$ cat config.mk
export PLATFORM = asap7
export DESIGN_NAME = weight_bank_scheduler
export DESIGN_NICKNAME = d
export VERILOG_FILES = /design/src/rtl/weight_bank_scheduler.sv
export SDC_FILE = /design/constraint.sdc
export NUM_CORES = 1
export LEC_CHECK = 0
export ABC_AREA = 1
export BUFFER_PORTS_ARGS = -buffer_cell BUFx2_ASAP7_75t_R
export CORE_UTILIZATION = 28
export CORNER = BC
export DETAILED_ROUTE_END_ITERATION = 10
export GPL_TIMING_DRIVEN = 0
export PLACE_DENSITY = 0.51
export SYNTH_ARGS = -nofsm -noshare
export SYNTH_HDL_FRONTEND = slang
export SYNTH_SLANG_ARGS = --single-unit
export TNS_END_PERCENT = 30
$ cat constraint.sdc
# times in ps, capacitances in fF
create_clock -name clock -period 240 [get_ports clock]
set_input_delay 48 -clock clock [delete_from_list [all_inputs] [get_ports clock]]
set_output_delay 48 -clock clock [all_outputs]
set_load 1 [all_outputs]
$ cat src/rtl/weight_bank_scheduler.sv
// Schedules a single-ported weight bank between host row transfers and
// streaming bursts. Bank commands are registered and read data returns one cycle later.
module weight_bank_scheduler #(
    parameter int Amba_Addr_Depth = 12,
    parameter int WeightRowWidth  = 15
) (
    input  logic                       clock,
    input  logic                       reset,
    input  logic                       host_req,
    input  logic                       host_write,
    input  logic [Amba_Addr_Depth-1:0] host_addr,
    input  logic [WeightRowWidth-1:0]  host_wdata,
    output logic                       host_ack,
    output logic [WeightRowWidth-1:0]  host_rdata,
    input  logic                       strm_start,
    input  logic [Amba_Addr_Depth-1:0] strm_base,
    input  logic [Amba_Addr_Depth-1:0] strm_len,
    input  logic                       strm_ready,
    output logic                       strm_valid,
    output logic [WeightRowWidth-1:0]  strm_data,
    output logic                       strm_last,
    output logic                       strm_busy,
    output logic                       strm_done,
    output logic [1:0]                 bank_control,
    output logic [Amba_Addr_Depth-1:0] bank_address,
    output logic [WeightRowWidth-1:0]  bank_wdata,
    input  logic [WeightRowWidth-1:0]  bank_rdata
);

    localparam logic [1:0] CMD_IDLE  = 2'b00;
    localparam logic [1:0] CMD_WRITE = 2'b01;
    localparam logic [1:0] CMD_READ  = 2'b10;
    localparam logic [Amba_Addr_Depth-1:0] ADDR_ONE = 1;

    typedef enum logic [2:0] {IDLE, HOST_WR, HOST_RD, STREAM, DRAIN} state_t;

    state_t                     state, state_d;
    logic                       armed, armed_d;
    logic                       host_last, host_last_d;
    logic                       start_pending, start_pending_d;
    logic [Amba_Addr_Depth-1:0] ptr, ptr_d;
    logic [Amba_Addr_Depth-1:0] remaining, remaining_d;
    logic                       host_rd_ret, host_rd_ret_d;
    logic                       host_ack_rd, host_ack_rd_d;
    logic                       strm_rd_ret, strm_rd_ret_d;
    logic                       last_ret, last_ret_d;
    logic [1:0]                 bank_control_d;
    logic [Amba_Addr_Depth-1:0] bank_address_d;
    logic [WeightRowWidth-1:0]  bank_wdata_d;
    logic                       host_ack_d, strm_valid_d, strm_last_d;
    logic                       strm_done_d, strm_busy_d;
    logic                       host_grant, launch, start_ok;

    // Read data is a pass-through of the bank, qualified by the return flags.
    assign host_rdata = host_ack_rd ? bank_rdata : '0;
    assign strm_data  = strm_valid  ? bank_rdata : '0;
    assign start_ok   = strm_start && !strm_busy;

    always_comb begin
        state_d         = state;
        armed_d         = host_req ? armed : 1'b1;
        host_last_d     = host_last;
        start_pending_d = start_pending;
        ptr_d           = ptr;
        remaining_d     = remaining;
        host_rd_ret_d   = 1'b0;
        host_ack_rd_d   = host_rd_ret;
        strm_rd_ret_d   = 1'b0;
        last_ret_d      = 1'b0;
        bank_control_d  = CMD_IDLE;
        bank_address_d  = '0;
        bank_wdata_d    = '0;
        host_ack_d      = host_rd_ret;
        strm_valid_d    = strm_rd_ret;
        strm_last_d     = last_ret;
        strm_done_d     = last_ret;
        strm_busy_d     = strm_busy;
        host_grant      = 1'b0;
        launch          = 1'b0;

        case (state)
            IDLE: begin
                strm_busy_d = 1'b0;
                host_last_d = 1'b0;
                // A host request wins over a simultaneous burst start; the burst waits as pending.
                if (host_req && armed) begin
                    host_grant = 1'b1;
                    state_d    = host_write ? HOST_WR : HOST_RD;
                    if (start_ok) begin
                        start_pending_d = 1'b1;
                        ptr_d           = strm_base;
                        remaining_d     = strm_len;
                        strm_busy_d     = 1'b1;
                    end
                end else if (start_ok) begin
                    ptr_d       = strm_base;
                    remaining_d = strm_len;
                    launch      = 1'b1;
                end
            end
            HOST_WR, HOST_RD: begin
                state_d         = IDLE;
                start_pending_d = 1'b0;
                if (start_ok) begin
                    ptr_d       = strm_base;
                    remaining_d = strm_len;
                    launch      = 1'b1;
                end else if (start_pending) begin
                    launch = 1'b1;
                end
            end
            STREAM: begin
                // host_last forces a stream slot between consecutive host slots.
                if (host_req && armed && !host_last) begin
                    host_grant  = 1'b1;
                    host_last_d = 1'b1;
                end else if (strm_ready) begin
                    bank_control_d = CMD_READ;
                    bank_address_d = ptr;
                    ptr_d          = ptr + ADDR_ONE;
                    remaining_d    = remaining - ADDR_ONE;
                    strm_rd_ret_d  = 1'b1;
                    host_last_d    = 1'b0;
                    if (remaining == ADDR_ONE) begin
                        last_ret_d = 1'b1;
                        state_d    = DRAIN;
                    end
                end
            end
            DRAIN: begin
                if (strm_done) begin
                    state_d     = IDLE;
                    strm_busy_d = 1'b0;
                end
            end
            default: state_d = IDLE;
        endcase

        // An empty burst completes immediately without touching the bank.
        if (launch) begin
            strm_busy_d = 1'b1;
            host_last_d = 1'b0;
            if (remaining_d == '0) begin
                strm_done_d = 1'b1;
                state_d     = IDLE;
            end else begin
                state_d = STREAM;
            end
        end

        if (host_grant) begin
            armed_d        = 1'b0;
            bank_address_d = host_addr;
            if (host_write) begin
                bank_control_d = CMD_WRITE;
                bank_wdata_d   = host_wdata;
                host_ack_d     = 1'b1;
            end else begin
                bank_control_d = CMD_READ;
                host_rd_ret_d  = 1'b1;
            end
        end
    end

    // armed resets to 1 so a request already high at release is served.
    always_ff @(posedge clock or negedge reset) begin
        if (!reset) begin
            state         <= IDLE;
            armed         <= 1'b1;
            host_last     <= 1'b0;
            start_pending <= 1'b0;
            ptr           <= '0;
            remaining     <= '0;
            host_rd_ret   <= 1'b0;
            host_ack_rd   <= 1'b0;
            strm_rd_ret   <= 1'b0;
            last_ret      <= 1'b0;
            bank_control  <= CMD_IDLE;
            bank_address  <= '0;
            bank_wdata    <= '0;
            host_ack      <= 1'b0;
            strm_valid    <= 1'b0;
            strm_last     <= 1'b0;
            strm_done     <= 1'b0;
            strm_busy     <= 1'b0;
        end else begin
            state         <= state_d;
            armed         <= armed_d;
            host_last     <= host_last_d;
            start_pending <= start_pending_d;
            ptr           <= ptr_d;
            remaining     <= remaining_d;
            host_rd_ret   <= host_rd_ret_d;
            host_ack_rd   <= host_ack_rd_d;
            strm_rd_ret   <= strm_rd_ret_d;
            last_ret      <= last_ret_d;
            bank_control  <= bank_control_d;
            bank_address  <= bank_address_d;
            bank_wdata    <= bank_wdata_d;
            host_ack      <= host_ack_d;
            strm_valid    <= strm_valid_d;
            strm_last     <= strm_last_d;
            strm_done     <= strm_done_d;
            strm_busy     <= strm_busy_d;
        end
    end

endmodule

==> results.py, run 1 <==
metrics = {
    "cts": {
        "tritoncts.num_buffers": 9,
        "root_buffer": "BUFx4",
        "clockBufferDepth": 2,
        "hold_buffers": 0,
        "h-tree-depth": 3,
        "clk_pin_slew_ps": 20,
        "cts_tree": "done",
        "clock-sinks": 68,
        "clock_latency_ps": 48,
    },
    "yosys": {
        "ys_warn_count": 1,
        "ys_ff_latch": 68,
        "synth_ff_type": "DFFASRHQNx1",
        "synth_cell_type_count": 33,
        "yosysTopAreaCellShare_pct": 43.7,
        "syn_inst": 441,
        "yosys-top-cells-count": "INVx1, DFFASRHQNx1, NOR2x1",
        "syn_avg_cell_area_um2": 0.134,
        "syn-cell-area_um2": 59.0,
        "synth-async-reset-ratio_pct": 100,
        "synth_most_common_cell": "INVx1",
        "synth_area_leaders": "DFFASRHQNx1, NOR2x1, INVx1",
        "ys_seq_area_share_pct": 43.7,
        "synth_top_cell_by_area": "DFFASRHQNx1",
    },
    "final_layout": {
        "multiInputGateArea_um2": 27.3,
        "area_growth_pct": 31.7,
        "fillers": 1101,
        "layout-drive-gt1-share_pct": 34.4,
        "fin_nets": 735,
        "regArea_um2": 25.8,
        "fin_cells": 774,
        "n_antenna_cell": 0,
    },
    "placed_design": {
        "io_buffers": 134,
        "gp_congestion": 0.533,
        "place_hpwl_mm": 1.11,
        "place_inst": 748,
    },
    "die": {
        "die_h_um": 16.5,
        "placementRows": 53,
        "dieArea_um2": 273,
        "ios": 136,
        "start_util_pct": 28.5,
        "core_um2": 207,
        "dieWidth_um": 16.5,
    },
    "sta": {
        "finalCritPeriodShare_pct": 97.8,
        "hold_viol_final": 0,
        "max_slew_margin_pct": 23.6,
        "timing.fmax_mhz": 4260,
        "rsz0062_at_grt": "yes",
        "drv_slew": 0,
        "setup_tns_ps": 0,
        "period_minus_slack_ps": 235,
        "skew_ps": 3.04,
        "tightest_slew_ps": 245,
        "finalSetupViolCount": 0,
    },
    "setup_path": {
        "crit_required_ps": 276,
        "r2r_end": "state[0]$_DFFE_PN0P_",
        "crit_fanout": 9,
        "ff2ff_path_depth": 9,
        "cp-endpoint": "state[0]$_DFFE_PN0P_",
        "cp-startpoint": "state[1]$_DFFE_PN0P_",
        "r2r-start": "state[1]$_DFFE_PN0P_",
        "cp-end-kind": "register",
        "crit_arrival_ps": 270,
        "setup.worst_path.start_class": "register",
        "rrSetupSlack_ps": 5,
        "path_class": "reg2reg",
    },
    "pwr": {
        "power.density_nw_per_um2": 29200,
        "p_leak_nw": 37.1,
        "vdd.ir_drop.worst_v": 0.00504,
        "power_mw": 2.27,
    },
    "route": {
        "drc_errors": 0,
        "wire_per_inst_um": 1.82,
        "ant_nets": 0,
        "dr.pass1.iters": 3,
        "wirelength_mm": 1.41,
        "viasPerCell": 5.82,
        "vias": 4501,
        "drt_first_iter_violations": 72,
    },
    "run_status": {
        "status": "finished clean",
    },
    "global_routing": {
        "grt_use_total_pct": 6.29,
        "grt_max_degree": 69,
        "grt_first_pass_wirelength_mm": 2.16,
        "grt_remaining_overflow": 0,
        "grt_pass1_vias": 4394,
    },
    "min_path": {
        "hp-start": "host_wdata[2]",
        "hold_class": "in2reg",
        "holdPathStages": 2,
    },
    "run": {
        "cap_violations": 0,
    },
}
placed cells by master (no fill, tap or decap), types with 3 or more instances in the layout:
| cell type | n |
|---|---|
| AND2x2 | 12 |
| AND3x1 | 22 |
| AND4x1 | 3 |
| AO21x1 | 23 |
| AO22x1 | 8 |
| AO32x1 | 13 |
| AOI21x1 | 17 |
| AOI22x1 | 9 |
| BUFx2 | 147 |
| BUFx3 | 11 |
| BUFx4 | 9 |
| BUFx6f | 3 |
| DFFASRHQNx1 | 68 |
| INVx1 | 91 |
| INVx2 | 4 |
| INVx3 | 4 |
| NAND2x1 | 38 |
| NAND2x2 | 8 |
| NAND3x1 | 4 |
| NOR2x1 | 52 |
| NOR2x2 | 7 |
| NOR3x1 | 6 |
| OA21x2 | 11 |
| OAI21x1 | 14 |
| TIEHIx1 | 68 |
stage by stage:
stage | setup WS (ps) | area (µm²) | hold slack (ps) | utilization, %
after floorplan | 15.9 | 61.9 | 22.2 | -
after global placement | -5.01 | 74.8 | 31.1 | 36.1
after detailed placement | -5.56 | 74.8 | 31.3 | 36.1
after CTS | -0.614 | 76.8 | 6.44 | 37.1
after global routing | -3.15 | 77.7 | 4.10 | 37.5
final | 5.28 | 77.7 | 7.48 | 37.5
sequential cells by signal, summed over array words and instances (netlist names), 2 cells and up:
register	count
bank_control	2
bank_address	12
state	3
remaining	12
ptr	12
bank_wdata	15
final cells by class:
cell class | instances | area share [%]
sequential | 68 | 33.2
tap | 106 | 3.98
buffer | 18 | 1.97
clock inverter | 4 | 0.450
multi-input combinational | 256 | 35.1
tie | 68 | 3.83
timing repair buffer | 144 | 13.8
inverter | 98 | 5.70
clock buffer | 12 | 2.01
logic make-up after synthesis:
| logic type | share of synthesized area [%] |
|---|---|
| simple gates | 27.3 |
| buf+inv | 10.1 |
| compound gates | 18.6 |
| flops | 43.7 |
| xor+xnor | 0.272 |
| other cells | 0.0741 |
where the power goes:
| part | total (mW) | internal (mW) | switching, mW |
|---|---|---|---|
| combinational | 1.24 | 0.515 | 0.728 |
| clock | 0.343 | 0.174 | 0.169 |
| sequential | 0.681 | 0.562 | 0.119 |
| total | 2.27 | 1.25 | 1.02 |
per-layer routing:
layer,share of wire [%],GRT usage [%],up-vias,wire [µm]
M1,-,-,1769,-
M2,38,13.9,2451,538
M3,46,12.2,219,655
M4,10,2.30,62,148
M5,4.8,2.51,0,68
M6,0,0,0,0
M7,0,0,-,0
critical path: stages (launching register included):
cell and delay [ps]:
DFFASRHQNx1 59, OAI21x1 34, INVx3 19, AO21x1 21, AO21x1 20, NAND2x2 13
NOR3x1 18, NAND3x2 17, OAI21x1 10, NAND2x1 8
how the worst min path moves through the flow:
stage | endpoint | slack, ps
2_1_floorplan | armed$_DFFE_PN1P_ | 22
3_3_place_gp | strm_valid$_DFF_PN0_ | 31
3_5_place_dp | strm_valid$_DFF_PN0_ | 31
4_1_cts | bank_wdata[5]$_DFF_PN0_ | 6
5_1_grt | bank_wdata[3]$_DFF_PN0_ | 4
6_report | bank_wdata[2]$_DFF_PN0_ | 7
repair_timing:
| action | in CTS | in global routing |
|---|---|---|
| endpoints found under the hold margin | 0 | 0 |
| pin swaps | 6 | 4 |
| gates resized for setup | 0 | 2 |
| endpoints found under the setup margin | 4 | 6 |
| setup buffers | 1 | 9 |
No activity file was read; power rests on OpenSTA's default activity.
==> run 2, diff against run 1 <==
Settings changed: CORE_UTILIZATION 28 to 30, GPL_TIMING_DRIVEN 0 to default, PLACE_DENSITY 0.51 to 0.53, SLEW_MARGIN from default to 10.
==> run 2 against run 1 <==
Net effect: final cell count shrank 0.78%; combinational power hardly changed; power down 1.5%; utilization rose by 2.7 points; final area shrank 0.41%; fmax grew 1.3%; non-clock buffer count down 2; via count is 1.4% higher; worst setup slack better by 2.9 ps; register-to-register slack improved by 3 ps; sequential cell count did not move.
==> results.py, run 2 (synthesized netlist as in run 1, its figures left out) <==
metrics = {
    "die": {
        "ios": 136,
        "dieWidth_um": 16.0,
        "die_h_um": 16.0,
        "dieArea_um2": 257,
        "core_um2": 193,
        "start_util_pct": 30.6,
        "placementRows": 51,
    },
    "final_layout": {
        "fin_nets": 733,
        "n_antenna_cell": 0,
        "utilization_pct": 40.2,
        "design_area_um2": 77.4,
        "layout_common_cells": "BUFx2, INVx1, DFFASRHQNx1, TIEHIx1, NOR2x1",
        "layout_commonest_cell": "BUFx2",
        "top_register": "bank_wdata",
        "largest_register_ffs": 15,
        "layout-drive-gt1-share_pct": 34.1,
        "area_growth_pct": 31.2,
    },
    "sta": {
        "finalSetupViolCount": 0,
        "worst_slack_ps": 8.21,
        "drv_slew": 0,
        "tightest_slew_ps": 128,
        "period_minus_slack_ps": 232,
        "hold_viol_final": 0,
        "skew_ps": 4.22,
        "setup_tns_ps": 0,
        "finalCritPeriodShare_pct": 96.6,
        "rsz0062_at_grt": "no",
        "max_slew_margin_pct": 59.9,
        "timing.fmax_mhz": 4310,
    },
    "pwr": {
        "vdd.ir_drop.worst_v": 0.00569,
        "power.density_nw_per_um2": 28900,
        "p_leak_nw": 36.9,
    },
    "global_routing": {
        "grt_pass1_vias": 4430,
        "grt_first_pass_wirelength_mm": 2.22,
        "grt_use_total_pct": 6.77,
        "grt_max_degree": 33,
        "grt_remaining_overflow": 0,
    },
    "route": {
        "wirelength_mm": 1.42,
        "drc_errors": 0,
        "viasPerCell": 5.94,
        "dr.pass1.iters": 5,
        "drt_first_iter_violations": 40,
        "ant_nets": 0,
        "wire_per_inst_um": 1.84,
        "vias": 4562,
    },
    "setup_path": {
        "setup.worst_path.start_class": "register",
        "r2r-start": "state[0]$_DFFE_PN0P_",
        "cp-end-kind": "register",
        "cp-startpoint": "state[0]$_DFFE_PN0P_",
        "crit_arrival_ps": 270,
        "rrSetupSlack_ps": 8,
        "path_class": "reg2reg",
        "crit_fanout": 5,
        "r2r_end": "state[1]$_DFFE_PN0P_",
        "cp-endpoint": "state[1]$_DFFE_PN0P_",
        "ff2ff_path_depth": 10,
        "crit_required_ps": 278,
    },
    "placed_design": {
        "io_buffers": 135,
        "placed_area_um2": 75.1,
        "place_ws_ps": 1.88,
        "place_hpwl_mm": 1.11,
        "gp_congestion": 0.535,
    },
    "cts": {
        "cts_tree": "done",
        "tritoncts.num_buffers": 9,
        "hold_buffers": 0,
        "clock_latency_ps": 49,
        "clock-sinks": 68,
        "clockBufferDepth": 2,
        "root_buffer": "BUFx4",
        "clk_pin_slew_ps": 21,
        "h-tree-depth": 3,
    },
    "run": {
        "cap_violations": 0,
    },
    "run_status": {
        "status": "finished clean",
    },
    "min_path": {
        "hold_class": "in2reg",
    },
}
[run 2: report_power, final]
part           switching [mW]  total, mW  internal [mW]  leakage (nW)
logic                   0.722       1.24          0.518          28.2
registers               0.125      0.685          0.561          7.37
clock network           0.181      0.308          0.127          1.29
[run 2: layout make-up]
type                       count  area (µm²)
clock buffer                  10        1.09
clock inverter                 6       0.583
fill                        1014         115
inverter                      98        4.43
multi-input combinational    256        27.2
sequential                    68        25.8
tap                          102        2.97
tie                           68        2.97
timing repair buffer         160        12.3
[run 2: repair_timing]
item | in CTS | in global routing
pin swaps | 2 | 2
cloned | 0 | 0
endpoints found under the setup margin | 1 | 3
setup buffers | 5 | 1
gates resized for setup | 0 | 1
[run 2: routing by layer]
layer  up-vias  routed length [µm]  share of wire (%)  GRT usage, %
M4          63                 124                8.8          2.51
M6           0                   0                  0             0
M1        1764                   -                  -             -
M5           0                  61                4.3          2.64
M2        2498                 564                 40          15.0
M7           -                   0                  0             0
M3         237                 664                 47          13.1
[run 2: critical path, cell delays in order, from the launching register on]
cell and delay, ps:
DFFASRHQNx1 59, OAI21x1 35, NOR2x2 15, BUFx3 22
NOR2x2 9, OAI21x1 11, NAND2x2 14, NOR3x2 15
NAND3x2 17, OAI21x1 10, NAND2x1 8
[run 2: worst min-delay path by stage]
stage	cells after the start	start	end
2_1_floorplan	0	reset	armed$_DFFE_PN1P_
3_3_place_gp	1	strm_rd_ret$_DFF_PN0_	strm_valid$_DFF_PN0_
3_5_place_dp	1	strm_rd_ret$_DFF_PN0_	strm_valid$_DFF_PN0_
4_1_cts	2	host_wdata[14]	bank_wdata[14]$_DFF_PN0_
5_1_grt	2	host_wdata[14]	bank_wdata[14]$_DFF_PN0_
6_report	2	host_wdata[14]	bank_wdata[14]$_DFF_PN0_
[run 2: stage by stage]
step / instances / hold WS (ps) / power, mW
3_5_place_dp: 746 / 31.3 / 1.92
2_1_floorplan: 508 / 22.2 / 1.67
5_1_grt: 768 / 3.91 / 2.33
4_1_cts: 767 / 5.70 / 2.25
6_report: 768 / 7.14 / 2.23
3_3_place_gp: 746 / 30.9 / 1.91
==> run 3, diff against run 2 <==
Settings changed: CELL_PAD_IN_SITES_DETAIL_PLACEMENT from default to 1, CELL_PAD_IN_SITES_GLOBAL_PLACEMENT from default to 1, PLACE_DENSITY 0.53 to 0.65.
==> run 3 against run 2 <==
Net effect: hold slack gained 0.73 ps; sequential cell count unchanged; highest routed layer unchanged; sequential share of layout area unchanged; power rose by 0.50%; critical path type unchanged; fmax increased by 0.68%; clock skew decreased by 0.96 ps; sequential power barely moved; non-clock buffer count stayed put; final cell count is the same; worst setup slack gained 1.6 ps.
==> results.py, run 3 (synthesized netlist as in run 1, its figures left out) <==
metrics = {
    "setup_path": {
        "setup.worst_path.start_class": "register",
        "cp-end-kind": "register",
        "crit_buf_inv": 0,
        "path_class": "reg2reg",
        "path_cells": "NOR2x1 > NAND2x1 > NOR2x1 > NAND2x1 > NOR2x1 > NAND2x1 > NOR2x1 > NAND2x1 > NOR2x1 > OA21x2 > AOI22x1",
        "r2r_end": "ptr[9]$_DFFE_PN0P_",
        "crit_fanout": 4,
        "ff2ff_path_depth": 11,
        "cp_num_cells": 11,
        "cp-endpoint": "ptr[9]$_DFFE_PN0P_",
        "crit_required_ps": 272,
        "rrSetupSlack_ps": 10,
        "cp-startpoint": "ptr[1]$_DFFE_PN0P_",
        "crit_arrival_ps": 263,
        "path_delay_family": "simple AND/OR/NAND/NOR gates",
        "crit_top_cell": "NOR2x1",
        "max_stage_delay_ps": 52,
        "worst_path_max_delay_cell": "DFFASRHQNx1",
        "r2r-start": "ptr[1]$_DFFE_PN0P_",
    },
    "sta": {
        "max_slew_margin_pct": 67.7,
        "period_minus_slack_ps": 230,
        "drv_slew": 0,
        "holdWs_ps": 7.87,
        "timing.fmax_mhz": 4340,
        "skew_ps": 3.27,
        "tightest_slew_ps": 103,
        "finalSetupViolCount": 0,
        "finalCritPeriodShare_pct": 95.9,
        "hold_viol_final": 0,
    },
    "min_path": {
        "hold_class": "in2reg",
        "holdPathStages": 2,
    },
    "route": {
        "wl_m2_um": 610,
        "drt_first_iter_violations": 66,
        "drc_errors": 0,
        "dr_wl_m3_um": 710,
        "viasPerCell": 5.95,
        "route.m4.wl_um": 121,
        "wirelength_mm": 1.50,
        "wire_per_inst_um": 1.95,
        "vias": 4567,
        "dr.pass1.iters": 3,
        "ant_nets": 0,
    },
    "final_layout": {
        "area_growth_pct": 31.2,
        "layout_commonest_cell": "BUFx2",
        "fin_nets": 733,
        "n_antenna_cell": 0,
        "layout-drive-gt1-share_pct": 34.1,
        "largest_register_ffs": 15,
        "top_register": "bank_wdata",
        "layout_common_cells": "BUFx2, INVx1, DFFASRHQNx1, TIEHIx1, NOR2x1",
        "design_area_um2": 77.4,
    },
    "placed_design": {
        "place_hpwl_mm": 1.21,
        "io_buffers": 135,
        "placed_area_um2": 75.2,
        "gp_congestion": 0.546,
    },
    "pwr": {
        "swShare_pct": 45.7,
        "power.density_nw_per_um2": 29000,
        "vdd.ir_drop.worst_v": 0.00529,
        "pwr-share-clk_pct": 13.5,
        "internal-power_mw": 1.22,
        "switchingPower_mw": 1.03,
        "p_leak_nw": 36.9,
        "power_frac_seq_pct": 30.5,
        "pwr-share-comb_pct": 56.0,
    },
    "cts": {
        "cts_tree": "done",
        "h-tree-depth": 3,
        "clockBufferDepth": 2,
        "clock_latency_ps": 47,
        "root_buffer": "BUFx4",
        "tritoncts.num_buffers": 9,
        "clock-sinks": 68,
        "clk_pin_slew_ps": 19,
    },
    "run": {
        "cap_violations": 0,
    },
    "global_routing": {
        "grt_max_degree": 33,
        "grt_first_pass_wirelength_mm": 2.37,
        "grt_remaining_overflow": 0,
        "grt_use_total_pct": 7.20,
        "grt_pass1_vias": 4599,
    },
    "die": {
        "die_h_um": 16.0,
        "dieArea_um2": 257,
        "core_um2": 193,
        "ios": 136,
        "placementRows": 51,
        "dieWidth_um": 16.0,
        "start_util_pct": 30.6,
    },
    "run_status": {
        "status": "finished clean",
    },
}
## run 3: what timing repair did
item | CTS | global route
hold buffers | 0 | 0
setup endpoints to repair | 0 | 7
setup buffers | 0 | 5
hold endpoints to repair | 0 | 0
resized for setup | 0 | 0
## run 3: through the flow
stage / power, mW / TNS [ps] / utilization, % / setup WS [ps] / std cells
global placement: 1.92 / 0 / 39.0 / 7.74 / 747
detailed placement: 1.94 / 0 / 39.0 / 5.12 / 747
finish: 2.24 / 0 / 40.2 / 9.77 / 768
CTS: 2.24 / 0 / 39.9 / 1.01 / 763
floorplan: 1.67 / 0 / - / 15.9 / 508
global route: 2.34 / -0.433 / 40.2 / -0.433 / 768
## run 3: worst min path at each step
| stage | to | slack (ps) | from |
|---|---|---|---|
| 5_1_grt | bank_wdata[4]$_DFF_PN0_ | 5 | host_wdata[4] |
| 4_1_cts | bank_wdata[4]$_DFF_PN0_ | 7 | host_wdata[4] |
| 3_5_place_dp | strm_valid$_DFF_PN0_ | 32 | strm_rd_ret$_DFF_PN0_ |
| 3_3_place_gp | strm_valid$_DFF_PN0_ | 32 | strm_rd_ret$_DFF_PN0_ |
| 2_1_floorplan | armed$_DFFE_PN1P_ | 22 | reset |
| 6_report | bank_wdata[4]$_DFF_PN0_ | 8 | host_wdata[4] |
## run 3: power by group through the flow
stage               combinational (mW)  sequential [mW]  clock (mW)
floorplan                        0.989            0.681           0
detailed placement                1.24            0.695           0
finish                            1.26            0.683       0.304
global placement                  1.23            0.693           0
global route                      1.32            0.692       0.325
CTS                               1.24            0.685       0.310
## run 3: per-layer routing
layer	up-vias	share of wire (%)	global-route usage, %
M4	59	8.1	2.40
M3	229	47	14.2
M5	0	3.7	2.13
M2	2515	41	16.5
M6	0	0	0
M7	-	0	0
M1	1764	-	-
## run 3: cell type report
type | count | area (µm²)
fill | 1245 | 115
multi-input combinational | 256 | 27.2
sequential | 68 | 25.8
timing repair buffer | 160 | 12.4
inverter | 98 | 4.42
tap | 102 | 2.97
tie | 68 | 2.97
clock buffer | 11 | 1.22
clock inverter | 5 | 0.408
## run 3: worst reg2reg max path, stage delays in order, from the launching register on
cell and delay [ps]:
DFFASRHQNx1 52, NOR2x1 15, NAND2x1 15, NOR2x1 14, NAND2x1 14, NOR2x1 12
NAND2x1 14, NOR2x1 17, NAND2x1 20, NOR2x1 10, OA21x2 20, AOI22x1 11
